## src/rtl/nibble_mayor_2in.sv

```systemverilog
// nibble_mayor_2in: registered unsigned maximum of two 4-bit operands.
// The magnitude compare walks the bits MSB-first, keeping per-bit "a greater",
// "b greater" and "equal so far" flags. The first differing bit decides which
// operand wins. The selected operand is registered, so there is exactly one
// clock of latency and no combinational path from the inputs to the output.
module nibble_mayor_2in (
  input  logic       clk,
  input  logic       reset_L,
  input  logic [3:0] nm2_a,
  input  logic [3:0] nm2_b,
  output logic [3:0] nm2_mayor
);

  logic [3:0] a_gt_bit;
  logic [3:0] b_gt_bit;
  logic [4:0] eq_so_far;
  logic       a_greater;
  logic       b_greater;
  logic       pick_a;
  logic [3:0] mayor_next;
  logic [3:0] mayor_reg;

  // MSB-first compare chain: a bit only decides while all higher bits matched
  always_comb begin
    a_gt_bit     = 4'b0000;
    b_gt_bit     = 4'b0000;
    eq_so_far    = 5'b00000;
    eq_so_far[4] = 1'b1;
    for (int i = 3; i >= 0; i--) begin
      a_gt_bit[i]  = eq_so_far[i+1] &  nm2_a[i] & ~nm2_b[i];
      b_gt_bit[i]  = eq_so_far[i+1] & ~nm2_a[i] &  nm2_b[i];
      eq_so_far[i] = eq_so_far[i+1] & ~(nm2_a[i] ^ nm2_b[i]);
    end
  end

  // Final select: take a when it won a bit or the operands are fully equal
  always_comb begin
    a_greater  = |a_gt_bit;
    b_greater  = |b_gt_bit;
    pick_a     = (a_greater | eq_so_far[0]) & ~b_greater;
    mayor_next = pick_a ? nm2_a : nm2_b;
  end

  // Result register, cleared asynchronously so a pending result is discarded
  always_ff @(posedge clk or negedge reset_L) begin
    if (!reset_L) begin
      mayor_reg <= 4'h0;
    end else begin
      mayor_reg <= mayor_next;
    end
  end

  assign nm2_mayor = mayor_reg;

endmodule

```

## config.mk

```make
export PLATFORM = asap7
export DESIGN_NAME = nibble_mayor_2in
export DESIGN_NICKNAME = d
export VERILOG_FILES = /design/src/rtl/nibble_mayor_2in.sv
export SDC_FILE = /design/constraint.sdc
export NUM_CORES = 1
export LEC_CHECK = 0
export ABC_CLOCK_PERIOD_IN_PS = 140
export BUFFER_PORTS_ARGS = -buffer_cell BUFx2_ASAP7_75t_R
export CAP_MARGIN = 20
export CELL_PAD_IN_SITES_DETAIL_PLACEMENT = 1
export CELL_PAD_IN_SITES_GLOBAL_PLACEMENT = 2
export CORE_AREA = 0.8 0.8 4.9 5.1
export CORNER = BC
export CTS_BUF_LIST = BUFx4_ASAP7_75t_R BUFx8_ASAP7_75t_R BUFx16f_ASAP7_75t_R
export DETAILED_ROUTE_END_ITERATION = 8
export DIE_AREA = 0 0 5.7 5.9
export GPL_TIMING_DRIVEN = 1
export PLACE_DENSITY_LB_ADDON = 0.1
export SETUP_SLACK_MARGIN = 2.0
export SLEW_MARGIN = 25
export SYNTH_ARGS = -nofsm -noshare
export SYNTH_HDL_FRONTEND = slang
export SYNTH_SLANG_ARGS = --single-unit
```

## constraint.sdc

```tcl
# times in ps, capacitances in fF
create_clock -name clk -period 140 [get_ports clk]
set_input_delay 14 -clock clk [delete_from_list [all_inputs] [get_ports clk]]
set_output_delay 14 -clock clk [all_outputs]
set_load 1 [all_outputs]
```

## asap7_excerpts/config.mk

```make
# Excerpt of asap7/config.mk
# The design's config.mk overrides what is set with ?=.
export DONT_USE_CELLS          = *x1p*_ASAP7* *xp*_ASAP7*
export DONT_USE_CELLS          += SDF* ICG*
export IO_PLACER_H             ?= M4
export IO_PLACER_V             ?= M5
export PLACE_DENSITY ?= 0.60
export MIN_ROUTING_LAYER       ?= M2
export MIN_CLK_ROUTING_LAYER   ?= M4
export MAX_ROUTING_LAYER       ?= M7
```

## asap7_excerpts/tech.lef

```lef
# Excerpt of asap7/lef/asap7_tech_1x_201209.lef
LAYER M1
  TYPE ROUTING ;
  DIRECTION VERTICAL ;
  PITCH 0.036 ;
  WIDTH 0.018 ;
END M1
LAYER M2
  TYPE ROUTING ;
  DIRECTION HORIZONTAL ;
  WIDTH 0.018 ;
  PITCH 0.045 0.036 ;
END M2
LAYER M3
  TYPE ROUTING ;
  DIRECTION VERTICAL ;
  PITCH 0.036 ;
  WIDTH 0.018 ;
END M3
LAYER M4
  TYPE ROUTING ;
  DIRECTION HORIZONTAL ;
  PITCH 0.048 ;
  WIDTH 0.024 ;
END M4
LAYER M5
  TYPE ROUTING ;
  DIRECTION VERTICAL ;
  PITCH 0.048 ;
  WIDTH 0.024 ;
END M5
LAYER M6
  TYPE ROUTING ;
  DIRECTION HORIZONTAL ;
  PITCH 0.064 ;
  WIDTH 0.032 ;
END M6
LAYER M7
  TYPE ROUTING ;
  DIRECTION VERTICAL ;
  PITCH 0.064 ;
  WIDTH 0.032 ;
  TYPE ROUTING ;
  DIRECTION VERTICAL ;
END M7
# Excerpt of asap7/lef/asap7sc7p5t_28_R_1x_220121a.lef
SITE asap7sc7p5t
  CLASS CORE ;
  SIZE 0.054 BY 0.270 ;
END asap7sc7p5t
```

## asap7_excerpts/setRC.tcl

```tcl
# Excerpt of asap7/setRC.tcl
# kohm/um and fF/um, for estimates until the routed wires are extracted.
set_layer_rc -layer M2 -resistance 4.62311E-02 -capacitance 1.84542E-01
set_layer_rc -layer M3 -resistance 3.63251E-02 -capacitance 1.53955E-01
set_layer_rc -layer M4 -resistance 2.03083E-02 -capacitance 1.89434E-01
set_layer_rc -layer M5 -resistance 1.93005E-02 -capacitance 1.71593E-01
set_layer_rc -layer M6 -resistance 1.18619E-02 -capacitance 1.76146E-01
set_layer_rc -layer M7 -resistance 1.25311E-02 -capacitance 1.47030E-01
set_wire_rc -signal -resistance 3.23151E-02 -capacitance 1.73323E-01
set_wire_rc -clock -resistance 5.13971E-02 -capacitance 1.44549E-01
```

## asap7_excerpts/cells.lib

```liberty
/* Excerpt of the cell library that the flow read, with its values unchanged. Cells: for some kinds
   of gate, the type with the most total area after synthesis of the first run. It also covers part
   of the worst setup path after layout of the first run. Delay tables are given for some arcs of
   that path. Of an arc's conditions, only those that set its delay on the path are kept. Further
   tables are examples, with their first few index points only. All files have the units and
   conditions of the first. Everything else is left out. */
/* asap7/lib/NLDM/asap7sc7p5t_AO_RVT_FF_nldm_211120.lib.gz */
library (asap7sc7p5t_AO_RVT_FF_nldm_211120) {
  delay_model : table_lookup;
  capacitive_load_unit (1,ff);
  leakage_power_unit : "1pW";
  time_unit : "1ps";
  voltage_unit : "1V";
  input_threshold_pct_fall : 50;
  input_threshold_pct_rise : 50;
  nom_temperature : 0;
  nom_voltage : 0.77;
  output_threshold_pct_fall : 50;
  output_threshold_pct_rise : 50;
  slew_lower_threshold_pct_fall : 10;
  slew_lower_threshold_pct_rise : 10;
  slew_upper_threshold_pct_fall : 90;
  slew_upper_threshold_pct_rise : 90;
  operating_conditions (PVT_0P77V_0C) {
    process : 1;
    temperature : 0;
    voltage : 0.77;
  }
  cell (AO221x1_ASAP7_75t_R) {
    area : 0.1458;
    leakage_power () {
      value : 77.6341;
    }
    pin (Y) {
      direction : output;
      function : "(A1 * A2) + (B1 * B2) + (C)";
      max_capacitance : 46.08;
    }
    pin (A1) {
      direction : input;
      capacitance : 0.524398;
      rise_capacitance : 0.51688;
      fall_capacitance : 0.524398;
    }
    pin (A2) {
      direction : input;
      capacitance : 0.490212;
      rise_capacitance : 0.487368;
      fall_capacitance : 0.490212;
    }
    pin (B1) {
      direction : input;
      capacitance : 0.570435;
      rise_capacitance : 0.570421;
      fall_capacitance : 0.570435;
    }
    pin (B2) {
      direction : input;
      capacitance : 0.537586;
      rise_capacitance : 0.537586;
      fall_capacitance : 0.532511;
    }
    pin (C) {
      direction : input;
      capacitance : 0.534412;
      rise_capacitance : 0.526688;
      fall_capacitance : 0.534412;
    }
  }
}
/* asap7/lib/NLDM/asap7sc7p5t_INVBUF_RVT_FF_nldm_220122.lib.gz */
library (asap7sc7p5t_INVBUF_RVT_FF_nldm_211120) {
  lu_table_template (delay_template_7x7_x1) {
    variable_1 : input_net_transition;
    variable_2 : total_output_net_capacitance;
  }
  cell (BUFx2_ASAP7_75t_R) {
    area : 0.0729;
    pin (Y) {
      direction : output;
      function : "A";
      max_capacitance : 92.16;
      timing () {
        related_pin : "A";
        timing_sense : positive_unate;
        timing_type : combinational;
        cell_fall (delay_template_7x7_x1) {
          index_1 ("5, 10, 20, 40, 80, 160, 320");
          index_2 ("1.44, 2.88, 5.76, 11.52, 23.04, 46.08, 92.16");
          values ( \
            "13.3951, 15.6055, 19.421, 26.363, 39.8217, 66.6058, 120.096", \
            "15.033, 17.2451, 21.0313, 27.9712, 41.4448, 68.2199, 121.71", \
            "18.1586, 20.3794, 24.1683, 31.066, 44.5322, 71.325, 124.821", \
            "22.9131, 25.2633, 29.1814, 36.1697, 49.6531, 76.4239, 129.922", \
            "29.5341, 32.0679, 36.0939, 43.2757, 56.7233, 83.4518, 136.725", \
            "38.7051, 41.5085, 45.8997, 53.2235, 66.7106, 93.3994, 146.873", \
            "51.8613, 55.0698, 59.9474, 67.7138, 81.4166, 108.192, 161.789" \
          );
        }
      }
    }
    pin (A) {
      direction : input;
      capacitance : 0.577042;
      rise_capacitance : 0.577042;
      fall_capacitance : 0.576706;
    }
  }
  cell (INVx1_ASAP7_75t_R) {
    area : 0.04374;
    leakage_power () {
      value : 32.6162;
    }
    pin (Y) {
      direction : output;
      function : "!A";
      max_capacitance : 46.08;
    }
    pin (A) {
      direction : input;
      capacitance : 0.683716;
      rise_capacitance : 0.683678;
      fall_capacitance : 0.683716;
    }
  }
}
/* asap7/lib/NLDM/asap7sc7p5t_OA_RVT_FF_nldm_211120.lib.gz */
library (asap7sc7p5t_OA_RVT_FF_nldm_211120) {
  lu_table_template (delay_template_7x7_x1) {
    variable_1 : input_net_transition;
    variable_2 : total_output_net_capacitance;
  }
  cell (OA21x2_ASAP7_75t_R) {
    area : 0.10206;
    leakage_power () {
      value : 118.393;
    }
    pin (Y) {
      direction : output;
      function : "(A1 * B) + (A2 * B)";
      max_capacitance : 92.16;
      timing () {
        related_pin : "B";
        timing_sense : positive_unate;
        timing_type : combinational;
        when : "(A1 * !A2)";
        cell_rise (delay_template_7x7_x1) {
          index_1 ("5, 10, 20, 40, 80, 160, 320");
          index_2 ("1.44, 2.88, 5.76, 11.52, 23.04, 46.08, 92.16");
          values ( \
            "16.2206, 18.7715, 23.1502, 31.1067, 46.4611, 76.8978, 137.659", \
            "17.1387, 19.688, 24.067, 32.0298, 47.3849, 77.8255, 138.587", \
            "18.9316, 21.4773, 25.8598, 33.8223, 49.1643, 79.6105, 140.368", \
            "21.713, 24.3251, 28.7729, 36.8195, 52.1936, 82.6403, 143.418", \
            "25.7161, 28.3808, 32.8934, 40.9589, 56.4464, 86.9932, 147.727", \
            "31.0501, 33.8855, 38.5195, 46.6284, 62.1785, 92.6434, 153.608", \
            "37.5161, 40.666, 45.6937, 54.1401, 69.7116, 100.244, 161.192" \
          );
        }
      }
    }
    pin (A1) {
      direction : input;
      capacitance : 0.618357;
      rise_capacitance : 0.61012;
      fall_capacitance : 0.618357;
    }
    pin (A2) {
      direction : input;
      capacitance : 0.64849;
      rise_capacitance : 0.64849;
      fall_capacitance : 0.648421;
    }
    pin (B) {
      direction : input;
      capacitance : 0.636321;
      rise_capacitance : 0.636321;
      fall_capacitance : 0.629252;
    }
  }
}
/* asap7/lib/NLDM/asap7sc7p5t_SIMPLE_RVT_FF_nldm_211120.lib.gz */
library (asap7sc7p5t_SIMPLE_RVT_FF_nldm_250407) {
  lu_table_template (delay_template_7x7) {
    variable_1 : input_net_transition;
    variable_2 : total_output_net_capacitance;
  }
  cell (OR2x2_ASAP7_75t_R) {
    area : 0.08748;
    cell_leakage_power : 106.799;
    leakage_power () {
      value : 106.799;
    }
    pin (Y) {
      direction : output;
      function : "(A) + (B)";
      max_capacitance : 92.16;
      timing () {
        related_pin : "A";
        timing_sense : positive_unate;
        timing_type : combinational;
        cell_rise (delay_template_7x7) {
          index_1 ("5, 10, 20, 40, 80, 160, 320");
          index_2 ("1.44, 2.88, 5.76, 11.52, 23.04, 46.08, 92.16");
          values ( \
            "14.2837, 16.639, 20.7911, 28.583, 43.8749, 74.3142, 135.1", \
            "15.8444, 18.1936, 22.3534, 30.1464, 45.4442, 75.8885, 136.702", \
            "18.7859, 21.135, 25.2838, 33.0865, 48.3815, 78.8298, 139.64", \
            "23.0483, 25.4439, 29.649, 37.4877, 52.8024, 83.2469, 144.054", \
            "28.7377, 31.2608, 35.5156, 43.3421, 58.6588, 89.1381, 149.949", \
            "36.1603, 38.9041, 43.3287, 51.2177, 66.4324, 96.8967, 157.765", \
            "45.8217, 48.9425, 53.7418, 61.7519, 76.9515, 107.409, 168.211" \
          );
        }
      }
    }
    pin (A) {
      direction : input;
      capacitance : 0.574119;
      rise_capacitance : 0.561511;
      fall_capacitance : 0.574119;
    }
    pin (B) {
      direction : input;
      capacitance : 0.572042;
      rise_capacitance : 0.572042;
      fall_capacitance : 0.571471;
    }
  }
}
/* asap7/lib/NLDM/asap7sc7p5t_SEQ_RVT_FF_nldm_220123.lib */
library (asap7sc7p5t_SEQ_RVT_FF_nldm_220123) {
  power_lut_template (passive_power_template_7x1) {
    variable_1 : input_transition_time;
  }
  cell (DFFASRHQNx1_ASAP7_75t_R) {
    area : 0.37908;
    leakage_power () {
      value : 190.671;
    }
    pin (QN) {
      direction : output;
      function : "IQN";
      max_capacitance : 46.08;
    }
    pin (CLK) {
      direction : input;
      capacitance : 0.503152;
      rise_capacitance : 0.503152;
      fall_capacitance : 0.502958;
      internal_power () {
        when : "(!D * !RESETN * !SETN * !QN)";
        rise_power (passive_power_template_7x1) {
          index_1 ("5, 10");
          values ( \
            "0.3345, 0.32966" \
          );
        }
      }
    }
    pin (D) {
      direction : input;
      capacitance : 0.623429;
      rise_capacitance : 0.623429;
      fall_capacitance : 0.620511;
    }
    pin (RESETN) {
      direction : input;
      capacitance : 0.802909;
      rise_capacitance : 0.802909;
      fall_capacitance : 0.800303;
    }
    pin (SETN) {
      direction : input;
      capacitance : 1.16446;
      rise_capacitance : 1.16211;
      fall_capacitance : 1.16446;
    }
    ff (IQN,IQNN) {
      clear : "!SETN";
      clocked_on : "CLK";
      next_state : "!D";
      preset : "!RESETN";
    }
  }
}
```

Word level (Yosys, flattened, before mapping)
Cells that the tools add are included.

cells by class
  $add $sub $neg = 0
  multipliers = 0
  div/mod/pow operators = 0
  $lt $le $gt $ge = 0
  equal/unequal tests = 0
  shift-type cells = 0
  mux-type cells = 1
  bitwise logic cells = 36
  reduce and logical (&&, ||, !) cells = 2

operators by type and width
  kind             number
  $and 1x1->1      18
  $not 1->1        13
  $reduce_or 4->1  2
  $mux 4           1
  $xor 1x1->1      4
  $or 1x1->1       1

storage, ports and cells
  flip-flop bits (word level) = 4
  bits in latches = 0
  bits in writable memories = 0
  ROM bits = 0
  input port bits = 10
  output and inout bits = 4
  logic and storage cells = 40
  memories kept = 0

Longest topological paths before layout
Gate-level depths: netlist of the first run.

  depth after elaboration = 10
  depth in mapped cells = 5
  gate-level depth less buffers = 5

Worst setup path after synthesis of the first run
OpenSTA, ideal clock, no wires.

  path kind = input-to-reg
  start = in nm2_a[0]
  end = reg mayor_reg[0], in the netlist nm2_mayor[0]
  library setup time = 14.6 ps
  data arrival time = 100.6 ps
  required time = 125.4 ps
  slack = 24.8 ps
  stages on the path = 5
  path buffers = 0
  cells stage by stage = INVx1 > AND3x1 > AO221x2 > AO221x1 > OA21x2

on the way
  cells in the longest elaborated chain, start to end = 7
  elaborated cells between the ends (all ways) = 14
  classes of those cells = mux: 1; bitwise: 11; reduce/logical: 2

RTL lines
  what                       RTL line  RTL
  start: declaration         9         input logic [3:0] nm2_a,
  $not 1->1                  31        b_gt_bit[i] = eq_so_far[i+1] & ~nm2_a[i] & nm2_b[i];
  $and 1x1->1 (2 in series)  31
  $reduce_or 4->1            39        b_greater = |b_gt_bit;
  $not 1->1                  40        pick_a = (a_greater | eq_so_far[0]) & ~b_greater;
  $and 1x1->1                40
  $mux 4 *                   41        mayor_next = pick_a ? nm2_a : nm2_b;
  named net mayor_next[0]    20        logic [3:0] mayor_next;
  end signal: assignment     49        mayor_reg <= mayor_next;
  end: declaration           21        logic [3:0] mayor_reg;

Mark *: on every way through the listed nets, which the timed path passes. The rest lies on a longest branch.

Worst setup path after layout of the first run
  start = in nm2_a[2]
  end = reg mayor_reg[0], in the netlist nm2_mayor[0]

on the way
  cells in the longest elaborated chain, start to end = 10
  elaborated cells between the ends (all ways) = 24
  classes of those cells = mux: 1; bitwise: 21; reduce/logical: 2

RTL lines
  what                                            RTL line  RTL
  $xor 1x1->1                                     32        eq_so_far[i] = eq_so_far[i+1] & ~(nm2_a[i] ^ nm2_b[i]);
  $not 1->1                                       32
  $and 1x1->1 (2 in series)                       32
  $and 1x1->1 (on tied branches) (2 in series)    30, 31
  $reduce_or 4->1 (on tied branches)              38, 39
  $or 1x1->1 / $not 1->1 (equally long branches)  40
  $and 1x1->1 *                                   40
  $mux 4 *                                        41
  named net mayor_next[0]                         20

Marks and branches as above.

Cells and area after synthesis of the first run, for the excerpt's cell types
cells by type
  cell             number  total area (um^2)
  DFFASRHQNx1      4       1.516
  OA21x2           5       0.510
  AO221x1          3       0.437
  INVx1            8       0.350
  OR2x2            2       0.175
  other types (8)  9       0.846
  total            31      3.835

Slew, load and delay along the final worst setup path of the first run
With extracted wires. A load is pins plus wire; the timer also models wire resistance, so a delay can differ from the table's value at that load.

start of the path
  path kind = input-to-reg
  input arrival = 14.0 ps

arc by arc
  cell     timing arc  edge in and out  wire delay to the input (ps)  input transition (ps)  load (fF)  arc delay (ps)
  BUFx2    A to Y      fall to fall     0.0                           0.1                    0.62       10.5
  BUFx2    A to Y      fall to fall     0.0                           4.9                    2.13       14.4
  INVx2    A to Y      fall to rise     0.2                           8.8                    2.51       7.5
  OR2x2    A to Y      rise to rise     0.1                           9.8                    1.25       15.5
  AO221x2  A1 to Y     rise to rise     0.1                           7.3                    2.56       26.7
  AO221x1  A2 to Y     rise to rise     0.1                           14.3                   0.76       21.7
  OA21x2   B to Y      rise to rise     0.1                           9.8                    0.85       16.0

at the end point
  data arrival time = 127.0 ps
  required time = 159.0 ps
  slack = 32.1 ps

==> impl_metrics.xml, run 1 <==
<?xml version="1.0" encoding="UTF-8"?>
<metrics>
  <group name="die">
    <metric name="row_cnt" unit="">15</metric>
    <metric name="die_h" unit="um">5.90</metric>
    <metric name="initial_core_util" unit="%">23.4</metric>
    <metric name="boundaryPins" unit="">14</metric>
    <metric name="core-area" unit="um^2">16.4</metric>
    <metric name="die_area" unit="um^2">33.6</metric>
    <metric name="die_x" unit="um">5.70</metric>
  </group>
  <group name="synth">
    <metric name="synth.lib_cells_used.distinct" unit="">13</metric>
    <metric name="synth_area_per_cell" unit="um^2">0.124</metric>
    <metric name="ys_warn_count" unit="">1</metric>
    <metric name="synth.area.top_cells" unit="">DFFASRHQNx1_ASAP7_75t_R, OA21x2_ASAP7_75t_R, AO221x1_ASAP7_75t_R</metric>
    <metric name="yosys_register_bits" unit="">4</metric>
    <metric name="synth_sequential_area_ratio" unit="%">39.5</metric>
    <metric name="yosys.area.top_type_share" unit="%">39.5</metric>
    <metric name="synthesis.area" unit="um^2">3.84</metric>
    <metric name="synthesis.instances" unit="">31</metric>
    <metric name="synth_top_cell_by_area" unit="">DFFASRHQNx1_ASAP7_75t_R</metric>
  </group>
  <group name="hold_path">
    <metric name="worst_hold_path_type" unit="">in -&gt; reg</metric>
  </group>
  <group name="worst_setup_path">
    <metric name="path_cells" unit="">BUFx2, BUFx2, INVx2, OR2x2, AO221x2, AO221x1, OA21x2</metric>
    <metric name="worst_ep_required_time" unit="ps">159</metric>
    <metric name="timing.setup.critical_path_class" unit="">in -&gt; reg</metric>
    <metric name="worstPathMaxFanout" unit="">4</metric>
    <metric name="critical_path.startpoint_type" unit="">primary input</metric>
    <metric name="timing.critical_path.slowest_cell_delay" unit="ps">27</metric>
    <metric name="cp_most_frequent_cell" unit="">BUFx2_ASAP7_75t_R</metric>
    <metric name="critPathBufInv" unit="">3</metric>
    <metric name="cp-end-kind" unit="">flop</metric>
    <metric name="cp_top_family" unit="">compound AO/OA/AOI/OAI gates</metric>
    <metric name="timing.critical_path.slowest_stage_cell" unit="">AO221x2_ASAP7_75t_R</metric>
    <metric name="critPathArrivalTime" unit="ps">127</metric>
  </group>
  <group name="pwr">
    <metric name="power.leakage" unit="uW">0.00291</metric>
    <metric name="power.total" unit="uW">151</metric>
    <metric name="pwr_density_cell" unit="nW/um^2">22800</metric>
    <metric name="max_vdd_drop" unit="mV">3.77</metric>
  </group>
  <group name="clock_network">
    <metric name="clkSinkCount" unit="">4</metric>
    <metric name="cts_tree" unit="">built</metric>
    <metric name="cts_buffer_depth" unit="">2</metric>
    <metric name="htree_num_levels" unit="">1</metric>
    <metric name="clkTransAtPathRegs" unit="ps">7</metric>
    <metric name="cts.root.buffer_cell" unit="">BUFx4_ASAP7_75t_R</metric>
    <metric name="cts_post_setup_buffers_inserted" unit="">0</metric>
    <metric name="cts_inserted_buffers" unit="">3</metric>
  </group>
  <group name="grt">
    <metric name="grt_remaining_overflow" unit="">0</metric>
    <metric name="globalRoutem3Util" unit="%">7.69</metric>
    <metric name="top_usage_layer" unit="">M3</metric>
    <metric name="via_count_of_the_first_global_routing_pass" unit="">419</metric>
    <metric name="grt.total_usage" unit="%">3.52</metric>
    <metric name="grt_first_pass_wirelength" unit="um">142</metric>
    <metric name="globalRoutem4Util" unit="%">1.11</metric>
    <metric name="global_route.usage.m2" unit="%">4.44</metric>
    <metric name="grt_start_max_net_pins" unit="">7</metric>
  </group>
  <group name="detailed_routing">
    <metric name="wire_per_inst" unit="um">0.920</metric>
    <metric name="postRouteAntennaNets" unit="">0</metric>
    <metric name="drc" unit="">0</metric>
    <metric name="via_count" unit="">362</metric>
    <metric name="via_per_inst" unit="">4.16</metric>
    <metric name="drt-total-wl" unit="um">80</metric>
    <metric name="first_iter_violations" unit="">2</metric>
    <metric name="drt-pass1-iter-count" unit="">2</metric>
  </group>
  <group name="placed_design">
    <metric name="placement.io_buffers" unit="">13</metric>
    <metric name="dp_hpwl" unit="um">72.8</metric>
    <metric name="routabilityCongestion" unit="">0.459</metric>
    <metric name="standard_cell_area_after_detailed_placement" unit="um^2">5.79</metric>
    <metric name="place_inst" unit="">77</metric>
  </group>
  <group name="run_status">
    <metric name="status" unit="">finished clean</metric>
  </group>
  <group name="sta">
    <metric name="worst_slew_pin_slew" unit="ps">20.9</metric>
    <metric name="slew_viol_final" unit="">0</metric>
    <metric name="max_clock_freq" unit="GHz">9.26</metric>
    <metric name="sum_of_negative_setup_slack" unit="ps">0</metric>
    <metric name="finalWorstPathRequiredPeriod" unit="ps">108</metric>
    <metric name="finalSetupViolations" unit="">0</metric>
    <metric name="headroom_to_the_max_slew_limit" unit="%">93.5</metric>
    <metric name="finalCritPeriodShare" unit="%">77.1</metric>
    <metric name="rsz0062_at_grt" unit="">no</metric>
    <metric name="finalHoldViolations" unit="">0</metric>
  </group>
  <group name="final_layout">
    <metric name="n_antenna_cell" unit="">0</metric>
    <metric name="final_nets" unit="">69</metric>
    <metric name="largest_register_ff_count" unit="">4</metric>
    <metric name="areaGrowthSynthToFinish" unit="%">72.2</metric>
    <metric name="post-route-cell-area" unit="um^2">6.60</metric>
    <metric name="finish.cell_count_without_fillers" unit="">87</metric>
    <metric name="fin_util" unit="%">40.3</metric>
    <metric name="final_layout_size_suffix_gt1_share" unit="%">57.9</metric>
  </group>
  <group name="flow_run">
    <metric name="drv_cap" unit="">0</metric>
  </group>
</metrics>
cells by family (layout without fill, tap and decap cells):
kind of cell | Yosys count | in the layout | share of synthesized area [%]
AO/OA/AOI/OAI | 12 | 12 | 37.3
other | 1 | 4 | 1.14
buffers and inverters | 9 | 32 | 10.6
flip-flops | 4 | 4 | 39.5
AND/OR/NAND/NOR | 5 | 5 | 11.4
routing by layer:
metal / share of wire [%] / wire length (um)
M2: 28 / 22
M3: 55 / 44
M4: 6.3 / 5
M5: 8.8 / 7
M6: 0 / 0
M7: 0 / 0
layout by cell type (no fill, tap or decap), types with 2 or more instances in the layout:
cell / synthesis / final
INVx1_ASAP7_75t_R: 8 / 8
DFFASRHQNx1_ASAP7_75t_R: 4 / 4
AO221x1_ASAP7_75t_R: 3 / 3
OA21x2_ASAP7_75t_R: 5 / 5
AO21x1_ASAP7_75t_R: 2 / 2
TIEHIx1_ASAP7_75t_R: 1 / 4
OR2x2_ASAP7_75t_R: 2 / 2
BUFx2_ASAP7_75t_R: 0 / 20
BUFx4_ASAP7_75t_R: 0 / 3
worst paths after layout:
check | startpoint | to | depth (start not counted)
max in group asynchronous | reset_L | nm2_mayor[0] | 4
min in group asynchronous | reset_L | nm2_mayor[3] | 4
hold / removal | nm2_b[3] | nm2_mayor[3] | 2
setup / recovery | nm2_a[2] | nm2_mayor[0] | 7
Yosys cell counts:
cell,number
INVx1_ASAP7_75t_R,8
TIEHIx1_ASAP7_75t_R,1
AO221x1_ASAP7_75t_R,3
AND3x1_ASAP7_75t_R,1
OR2x2_ASAP7_75t_R,2
OR3x1_ASAP7_75t_R,1
AND2x2_ASAP7_75t_R,1
AO221x2_ASAP7_75t_R,1
OA21x2_ASAP7_75t_R,5
AOI22x1_ASAP7_75t_R,1
INVx2_ASAP7_75t_R,1
DFFASRHQNx1_ASAP7_75t_R,4
AO21x1_ASAP7_75t_R,2
power by group:
group	internal, uW	total (uW)	switching [uW]
Sequential	41.6	42.8	1.13
Clock	50.6	66.8	16.1
Combinational	23.3	41.2	17.9
Total	116	151	35.2
stage by stage:
step / hold WS (ps) / setup WS, ps
final: 2.96 / 32.1
after global routing: 2.64 / 29.4
after CTS: 2.67 / 32.0
after detailed placement: 11.9 / 6.39
after global placement: 11.3 / 9.10
after floorplan: -2.90 / 24.8
cell type report:
class	instances	area, um^2
tap	30	0.875
inverter	9	0.408
clock buffer	3	0.306
sequential	4	1.52
timing repair buffer	20	1.46
fill	112	9.80
multi-input combinational	17	1.87
tie	4	0.175
repair_timing:
| action | 4_1_cts | 5_1_grt |
|---|---|---|
| setup endpoints to repair | 0 | 0 |
| hold endpoints to repair | 8 | 0 |
| gates resized for setup | 0 | 0 |
| hold buffers | 7 | 0 |
Power figures use the tool's default switching activity.
==> inputs of run 2 (changes only) <==
ABC_AREA = 1   (was unset)
ABC_CLOCK_PERIOD_IN_PS = 95   (was 140)
CORE_AREA = unset   (was 0.8 0.8 4.9 5.1)
CORE_MARGIN = 0.75   (was unset)
CORE_UTILIZATION = 25   (was unset)
DIE_AREA = unset   (was 0 0 5.7 5.9)
clock period = 95 ps   (was 140 ps; I/O delays follow)
==> impl_metrics.xml, run 2 <==
<?xml version="1.0" encoding="UTF-8"?>
<metrics>
  <group name="detailed_routing">
    <metric name="dr_wl_m4" unit="um">7</metric>
    <metric name="m3_length" unit="um">43</metric>
    <metric name="wl_m2" unit="um">32</metric>
    <metric name="first_iter_violations" unit="">4</metric>
    <metric name="drt-total-wl" unit="um">88</metric>
    <metric name="drt-pass1-iter-count" unit="">2</metric>
    <metric name="via_per_inst" unit="">3.91</metric>
    <metric name="drc" unit="">0</metric>
    <metric name="via_count" unit="">434</metric>
    <metric name="wire_per_inst" unit="um">0.793</metric>
    <metric name="postRouteAntennaNets" unit="">0</metric>
  </group>
  <group name="clock_network">
    <metric name="cts_inserted_buffers" unit="">3</metric>
    <metric name="cts_tree" unit="">built</metric>
    <metric name="cts_buffer_depth" unit="">2</metric>
    <metric name="htree_num_levels" unit="">1</metric>
    <metric name="cts.root.buffer_cell" unit="">BUFx4_ASAP7_75t_R</metric>
    <metric name="cts_post_setup_buffers_inserted" unit="">0</metric>
    <metric name="clkTransAtPathRegs" unit="ps">7</metric>
    <metric name="clkSinkCount" unit="">4</metric>
  </group>
  <group name="sta">
    <metric name="rsz0062_at_grt" unit="">yes</metric>
    <metric name="worst_slew_pin_slew" unit="ps">27.6</metric>
    <metric name="setup_ws" unit="ps">-4.62</metric>
    <metric name="finalCritPeriodShare" unit="%">105</metric>
    <metric name="finalWorstPathRequiredPeriod" unit="ps">99.6</metric>
    <metric name="slew_viol_final" unit="">0</metric>
    <metric name="finalHoldViolations" unit="">0</metric>
    <metric name="headroom_to_the_max_slew_limit" unit="%">91.4</metric>
    <metric name="finalSetupViolations" unit="">4</metric>
    <metric name="max_clock_freq" unit="GHz">10.0</metric>
  </group>
  <group name="pwr">
    <metric name="internal_power" unit="uW">179</metric>
    <metric name="max_vdd_drop" unit="mV">9.60</metric>
    <metric name="pwr-share-seq" unit="%">24.6</metric>
    <metric name="switching_fraction" unit="%">29.8</metric>
    <metric name="pwr-share-clk" unit="%">38.8</metric>
    <metric name="power.share.combinational" unit="%">36.6</metric>
    <metric name="net-switching-power" unit="uW">76.0</metric>
    <metric name="power.leakage" unit="uW">0.00452</metric>
    <metric name="pwr_density_cell" unit="nW/um^2">29300</metric>
  </group>
  <group name="worst_setup_path">
    <metric name="critPathArrivalTime" unit="ps">90</metric>
    <metric name="worstPathMaxFanout" unit="">1</metric>
    <metric name="timing.setup.critical_path_class" unit="">reg -&gt; out</metric>
    <metric name="worst_ep_required_time" unit="ps">86</metric>
    <metric name="timing.critical_path.slowest_cell_delay" unit="ps">37</metric>
    <metric name="timing.critical_path.slowest_stage_cell" unit="">DFFASRHQNx1_ASAP7_75t_R</metric>
    <metric name="critical_path.startpoint_type" unit="">flop</metric>
    <metric name="cp-end-kind" unit="">output port</metric>
    <metric name="path_cells" unit="">INVx1, BUFx3</metric>
  </group>
  <group name="grt">
    <metric name="grt.total_usage" unit="%">3.76</metric>
    <metric name="via_count_of_the_first_global_routing_pass" unit="">499</metric>
    <metric name="grt_first_pass_wirelength" unit="um">167</metric>
    <metric name="grt_start_max_net_pins" unit="">6</metric>
    <metric name="grt_remaining_overflow" unit="">0</metric>
  </group>
  <group name="die">
    <metric name="initial_core_util" unit="%">26.8</metric>
    <metric name="die_h" unit="um">6.11</metric>
    <metric name="die_area" unit="um^2">37.3</metric>
    <metric name="die_x" unit="um">6.11</metric>
    <metric name="boundaryPins" unit="">14</metric>
    <metric name="core-area" unit="um^2">19.8</metric>
    <metric name="row_cnt" unit="">16</metric>
  </group>
  <group name="synth">
    <metric name="top_flip_flop_cell_by_instance_count_after_synthesis" unit="">DFFASRHQNx1_ASAP7_75t_R</metric>
    <metric name="yosys-top-cells-count" unit="">NAND2x1_ASAP7_75t_R, INVx1_ASAP7_75t_R, NOR2x1_ASAP7_75t_R, OAI21x1_ASAP7_75t_R</metric>
    <metric name="yosys.area.top_type_share" unit="%">28.6</metric>
    <metric name="synth_top_cell_by_area" unit="">DFFASRHQNx1_ASAP7_75t_R</metric>
    <metric name="synthesis.area" unit="um^2">5.31</metric>
    <metric name="synth.area.top_cells" unit="">DFFASRHQNx1_ASAP7_75t_R, NAND2x1_ASAP7_75t_R, OAI21x1_ASAP7_75t_R</metric>
    <metric name="synth_sequential_area_ratio" unit="%">28.6</metric>
    <metric name="synth.lib_cells_used.distinct" unit="">10</metric>
    <metric name="synthArstFlopShare" unit="%">100</metric>
    <metric name="synth_most_common_cell" unit="">NAND2x1_ASAP7_75t_R</metric>
    <metric name="synth_area_per_cell" unit="um^2">0.111</metric>
    <metric name="synthesis.instances" unit="">48</metric>
    <metric name="yosys_register_bits" unit="">4</metric>
    <metric name="ys_warn_count" unit="">1</metric>
  </group>
  <group name="final_layout">
    <metric name="final_nets" unit="">91</metric>
    <metric name="fin_util" unit="%">43.8</metric>
    <metric name="layout_common_cells" unit="">BUFx3_ASAP7_75t_R, BUFx2_ASAP7_75t_R, NAND2x1_ASAP7_75t_R</metric>
    <metric name="fillers" unit="">167</metric>
    <metric name="largest_register_ff_count" unit="">4</metric>
    <metric name="layout_commonest_cell" unit="">BUFx3_ASAP7_75t_R</metric>
    <metric name="final_layout_size_suffix_gt1_share" unit="%">45.6</metric>
    <metric name="areaGrowthSynthToFinish" unit="%">63.7</metric>
    <metric name="n_antenna_cell" unit="">0</metric>
  </group>
  <group name="placed_design">
    <metric name="dp_hpwl" unit="um">84.3</metric>
    <metric name="routabilityCongestion" unit="">0.463</metric>
    <metric name="placement.setup.worst_slack" unit="ps">-16.0</metric>
    <metric name="placement.io_buffers" unit="">13</metric>
  </group>
  <group name="hold_path">
    <metric name="hold_path_startpoint" unit="">nm2_a[0]</metric>
    <metric name="timing.hold.worst_endpoint" unit="">nm2_mayor[0]</metric>
    <metric name="worst_hold_path_type" unit="">in -&gt; reg</metric>
    <metric name="worstHoldPathCells" unit="">4</metric>
  </group>
  <group name="flow_run">
    <metric name="drv_cap" unit="">0</metric>
  </group>
  <group name="run_status">
    <metric name="violations" unit="">negative setup slack</metric>
    <metric name="status" unit="">finished, violations left</metric>
  </group>
</metrics>
## run 2: timing repair
item,4_1_cts,5_1_grt
resized for setup,4,0
pin swaps,0,0
hold buffers,3,0
hold endpoints to repair,4,0
endpoints found under the setup margin,4,4
cloned,0,0
## run 2: routing by layer
layer,up-vias,part of all wire [%],GRT usage [%]
M7,-,0,0
M4,10,8.0,1.91
M2,211,36,6.11
M6,0,0,0
M5,0,5.7,2.35
M1,196,-,-
M3,17,49,8.04
## run 2: how the worst max path moves through the flow
| stage | to | depth (start not counted) | slack [ps] | start |
|---|---|---|---|---|
| floorplan | nm2_mayor[0] | 6 | 9 | nm2_b[3] |
| global placement | nm2_mayor[0] | 7 | -14 | nm2_b[1] |
| detailed placement | nm2_mayor[2] | 7 | -16 | nm2_b[3] |
| CTS | nm2_mayor[0] | 2 | -5 | nm2_mayor[0] |
| global route | nm2_mayor[0] | 2 | -8 | nm2_mayor[0] |
| finish | nm2_mayor[0] | 2 | -5 | nm2_mayor[0] |
## run 2: cells by family (layout without fill, tap and decap cells)
group                  count (synthesis)  in the layout  synth area share (%)
DFF                                    4              4                  28.6
buffers and inverters                 13             41                  12.4
and+or+nand+nor                       22             22                  40.7
other                                  1              4                 0.824
AOI/OAI and AO/OA                      8              8                  17.6
## run 2: area by class of cell
cell class | instances | area [um^2] | share of cell area, %
multi-input cells | 30 | 3.09 | 35.6
flip-flops and latches | 4 | 1.52 | 17.4
well taps | 32 | 0.933 | 10.7
repair buffers | 25 | 2.01 | 23.2
clock buffers | 3 | 0.306 | 3.52
inverters | 13 | 0.656 | 7.55
tie cells | 4 | 0.175 | 2.01
## run 2: power by group through the flow
stage | registers, uW | logic, uW | clock network [uW]
after floorplan | 63.3 | 49.6 | 0
after global placement | 63.4 | 88.7 | 0
after detailed placement | 63.5 | 89.1 | 0
after CTS | 62.7 | 94.7 | 99.6
after global routing | 63.1 | 99.0 | 105
final | 62.7 | 93.3 | 98.7
## run 2: worst max-delay path: cells and delay by family, from the launching register on
kind	cells	cell delay (ps)
buffers and inverters	2	20
flip-flops	1	37
## run 2: per-stage QoR
step                cell area, um^2  std cells  power [uW]  setup TNS [ps]  hold WS, ps
floorplan                      5.44         51         113               0        -7.40
global placement               8.11        105         152           -41.9         7.40
detailed placement             8.11        105         153           -47.4         7.39
CTS                            8.69        111         257           -19.6         1.44
global route                   8.69        111         267           -29.5         1.81
finish                         8.69        111         255           -17.6         1.40
==> inputs of run 3 (changes only) <==
SETUP_SLACK_MARGIN = 20.0   (was 2.0)
==> impl_metrics.xml, run 3 (same netlist as run 2, synthesis figures left out) <==
<?xml version="1.0" encoding="UTF-8"?>
<metrics>
  <group name="grt">
    <metric name="grt_remaining_overflow" unit="">0</metric>
    <metric name="grt_start_max_net_pins" unit="">5</metric>
    <metric name="grt.total_usage" unit="%">3.70</metric>
    <metric name="via_count_of_the_first_global_routing_pass" unit="">496</metric>
    <metric name="grt_first_pass_wirelength" unit="um">169</metric>
  </group>
  <group name="worst_setup_path">
    <metric name="worst_ep_required_time" unit="ps">86</metric>
    <metric name="critPathArrivalTime" unit="ps">91</metric>
    <metric name="worstPathMaxFanout" unit="">1</metric>
    <metric name="critical_path.startpoint_type" unit="">flop</metric>
    <metric name="timing.setup.critical_path_class" unit="">reg -&gt; out</metric>
    <metric name="cp-end-kind" unit="">output port</metric>
  </group>
  <group name="sta">
    <metric name="finalCritPeriodShare" unit="%">105</metric>
    <metric name="finalWorstPathRequiredPeriod" unit="ps">100</metric>
    <metric name="slew_viol_final" unit="">0</metric>
    <metric name="final.hold.worst_slack" unit="ps">-0.722</metric>
    <metric name="finalSetupViolations" unit="">4</metric>
    <metric name="rsz0062_at_grt" unit="">yes</metric>
    <metric name="sum_of_negative_setup_slack" unit="ps">-18.0</metric>
    <metric name="setup_ws" unit="ps">-5.10</metric>
    <metric name="worst_slew_pin_slew" unit="ps">27.1</metric>
    <metric name="max_clock_freq" unit="GHz">9.99</metric>
    <metric name="headroom_to_the_max_slew_limit" unit="%">91.5</metric>
    <metric name="finalHoldViolations" unit="">1</metric>
  </group>
  <group name="placed_design">
    <metric name="place_inst" unit="">105</metric>
    <metric name="dp_hpwl" unit="um">83.5</metric>
    <metric name="routabilityCongestion" unit="">0.458</metric>
    <metric name="placement.io_buffers" unit="">13</metric>
  </group>
  <group name="detailed_routing">
    <metric name="via_per_inst" unit="">3.89</metric>
    <metric name="via_count" unit="">432</metric>
    <metric name="postRouteAntennaNets" unit="">0</metric>
    <metric name="drc" unit="">0</metric>
    <metric name="drt-pass1-iter-count" unit="">2</metric>
    <metric name="first_iter_violations" unit="">7</metric>
    <metric name="wire_per_inst" unit="um">0.775</metric>
    <metric name="drt-total-wl" unit="um">86</metric>
  </group>
  <group name="clock_network">
    <metric name="clkTransAtPathRegs" unit="ps">7</metric>
    <metric name="cts_buffer_depth" unit="">2</metric>
    <metric name="htree_num_levels" unit="">1</metric>
    <metric name="cts_tree" unit="">built</metric>
    <metric name="cts.root.buffer_cell" unit="">BUFx4_ASAP7_75t_R</metric>
    <metric name="clkSinkCount" unit="">4</metric>
    <metric name="cts_post_setup_buffers_inserted" unit="">0</metric>
    <metric name="cts_inserted_buffers" unit="">3</metric>
  </group>
  <group name="run_status">
    <metric name="violations" unit="">negative hold slack, negative setup slack</metric>
    <metric name="status" unit="">finished, violations left</metric>
  </group>
  <group name="flow_run">
    <metric name="drv_cap" unit="">0</metric>
  </group>
  <group name="pwr">
    <metric name="power.leakage" unit="uW">0.00525</metric>
    <metric name="power.total" unit="uW">265</metric>
    <metric name="pwr_density_cell" unit="nW/um^2">28500</metric>
    <metric name="max_vdd_drop" unit="mV">8.85</metric>
  </group>
  <group name="final_layout">
    <metric name="fillers" unit="">154</metric>
    <metric name="n_antenna_cell" unit="">0</metric>
    <metric name="layout_common_cells" unit="">BUFx3_ASAP7_75t_R, NAND2x1_ASAP7_75t_R, INVx1_ASAP7_75t_R</metric>
    <metric name="finish.cell_count_without_fillers" unit="">111</metric>
    <metric name="area_occupied_by_multi_input_gates" unit="um^2">3.27</metric>
    <metric name="areaGrowthSynthToFinish" unit="%">75.8</metric>
    <metric name="final_layout_size_suffix_gt1_share" unit="%">50.6</metric>
    <metric name="layout_commonest_cell" unit="">BUFx3_ASAP7_75t_R</metric>
    <metric name="fin_util" unit="%">47.1</metric>
    <metric name="final_nets" unit="">91</metric>
    <metric name="largest_register_ff_count" unit="">4</metric>
    <metric name="layout.area.seq" unit="um^2">1.52</metric>
  </group>
  <group name="hold_path">
    <metric name="worst_hold_path_type" unit="">in -&gt; reg</metric>
    <metric name="hold_path_startpoint" unit="">nm2_b[3]</metric>
    <metric name="timing.hold.worst_endpoint" unit="">nm2_mayor[3]</metric>
    <metric name="worstHoldPathCells" unit="">4</metric>
  </group>
  <group name="die">
    <metric name="initial_core_util" unit="%">26.8</metric>
    <metric name="row_cnt" unit="">16</metric>
    <metric name="die_h" unit="um">6.11</metric>
    <metric name="boundaryPins" unit="">14</metric>
    <metric name="core-area" unit="um^2">19.8</metric>
    <metric name="die_area" unit="um^2">37.3</metric>
    <metric name="die_x" unit="um">6.11</metric>
  </group>
</metrics>
==> run 3: critical path, stage by stage (launching register included) <==
cell,delay [ps]
DFFASRHQNx1_ASAP7_75t_R,38
INVx1_ASAP7_75t_R,8
BUFx3_ASAP7_75t_R,12
==> run 3: what timing repair did <==
item	in CTS	in global routing
gates resized for setup	6	10
hold buffers	3	0
endpoints found under the setup margin	7	7
pin swaps	2	7
hold endpoints to repair	4	0
==> run 3: through the flow <==
stage	cell area, um^2	setup WS [ps]
after detailed placement	8.44	-17.3
after CTS	9.05	-5.93
after global placement	8.44	-16.7
after floorplan	5.72	12.6
after global routing	9.33	-7.27
final	9.33	-5.10
==> run 3: area by class of cell <==
cell class	instances	area share, %
multi-input cells	30	35.0
repair buffers	25	24.7
flip-flops and latches	4	16.2
well taps	32	10.0
inverters	13	8.91
clock buffers	3	3.28
tie cells	4	1.88
==> run 3: worst max path at each step <==
stage          slack [ps]  cells past startpoint      endpoint    startpoint
5_1_grt                -7                      2  nm2_mayor[0]  nm2_mayor[0]
4_1_cts                -6                      2  nm2_mayor[0]  nm2_mayor[0]
3_5_place_dp          -17                      7  nm2_mayor[2]      nm2_b[3]
2_1_floorplan          13                      6  nm2_mayor[0]      nm2_b[3]
3_3_place_gp          -17                      7  nm2_mayor[1]      nm2_b[3]
6_report               -5                      2  nm2_mayor[0]  nm2_mayor[0]
==> run 3: power by group <==
| part | switching (uW) | internal [uW] | total (uW) | leakage, uW |
|---|---|---|---|---|
| registers | 1.90 | 60.9 | 62.8 | 0.000478 |
| logic | 54.8 | 50.3 | 105 | 0.00455 |
| clock network | 23.0 | 74.6 | 97.7 | 0.000228 |
| total | 79.7 | 186 | 265 | 0.00525 |
==> run 3: metal layers <==
layer | wire, um | up-vias | share of wire, % | global-route usage (%)
M1 | - | 196 | - | -
M2 | 30 | 209 | 35 | 6.32
M3 | 45 | 17 | 52 | 8.40
M4 | 4 | 10 | 4.7 | 0.358
M5 | 5 | 0 | 5.8 | 2.85
M6 | 0 | 0 | 0 | 0
M7 | 0 | - | 0 | 0
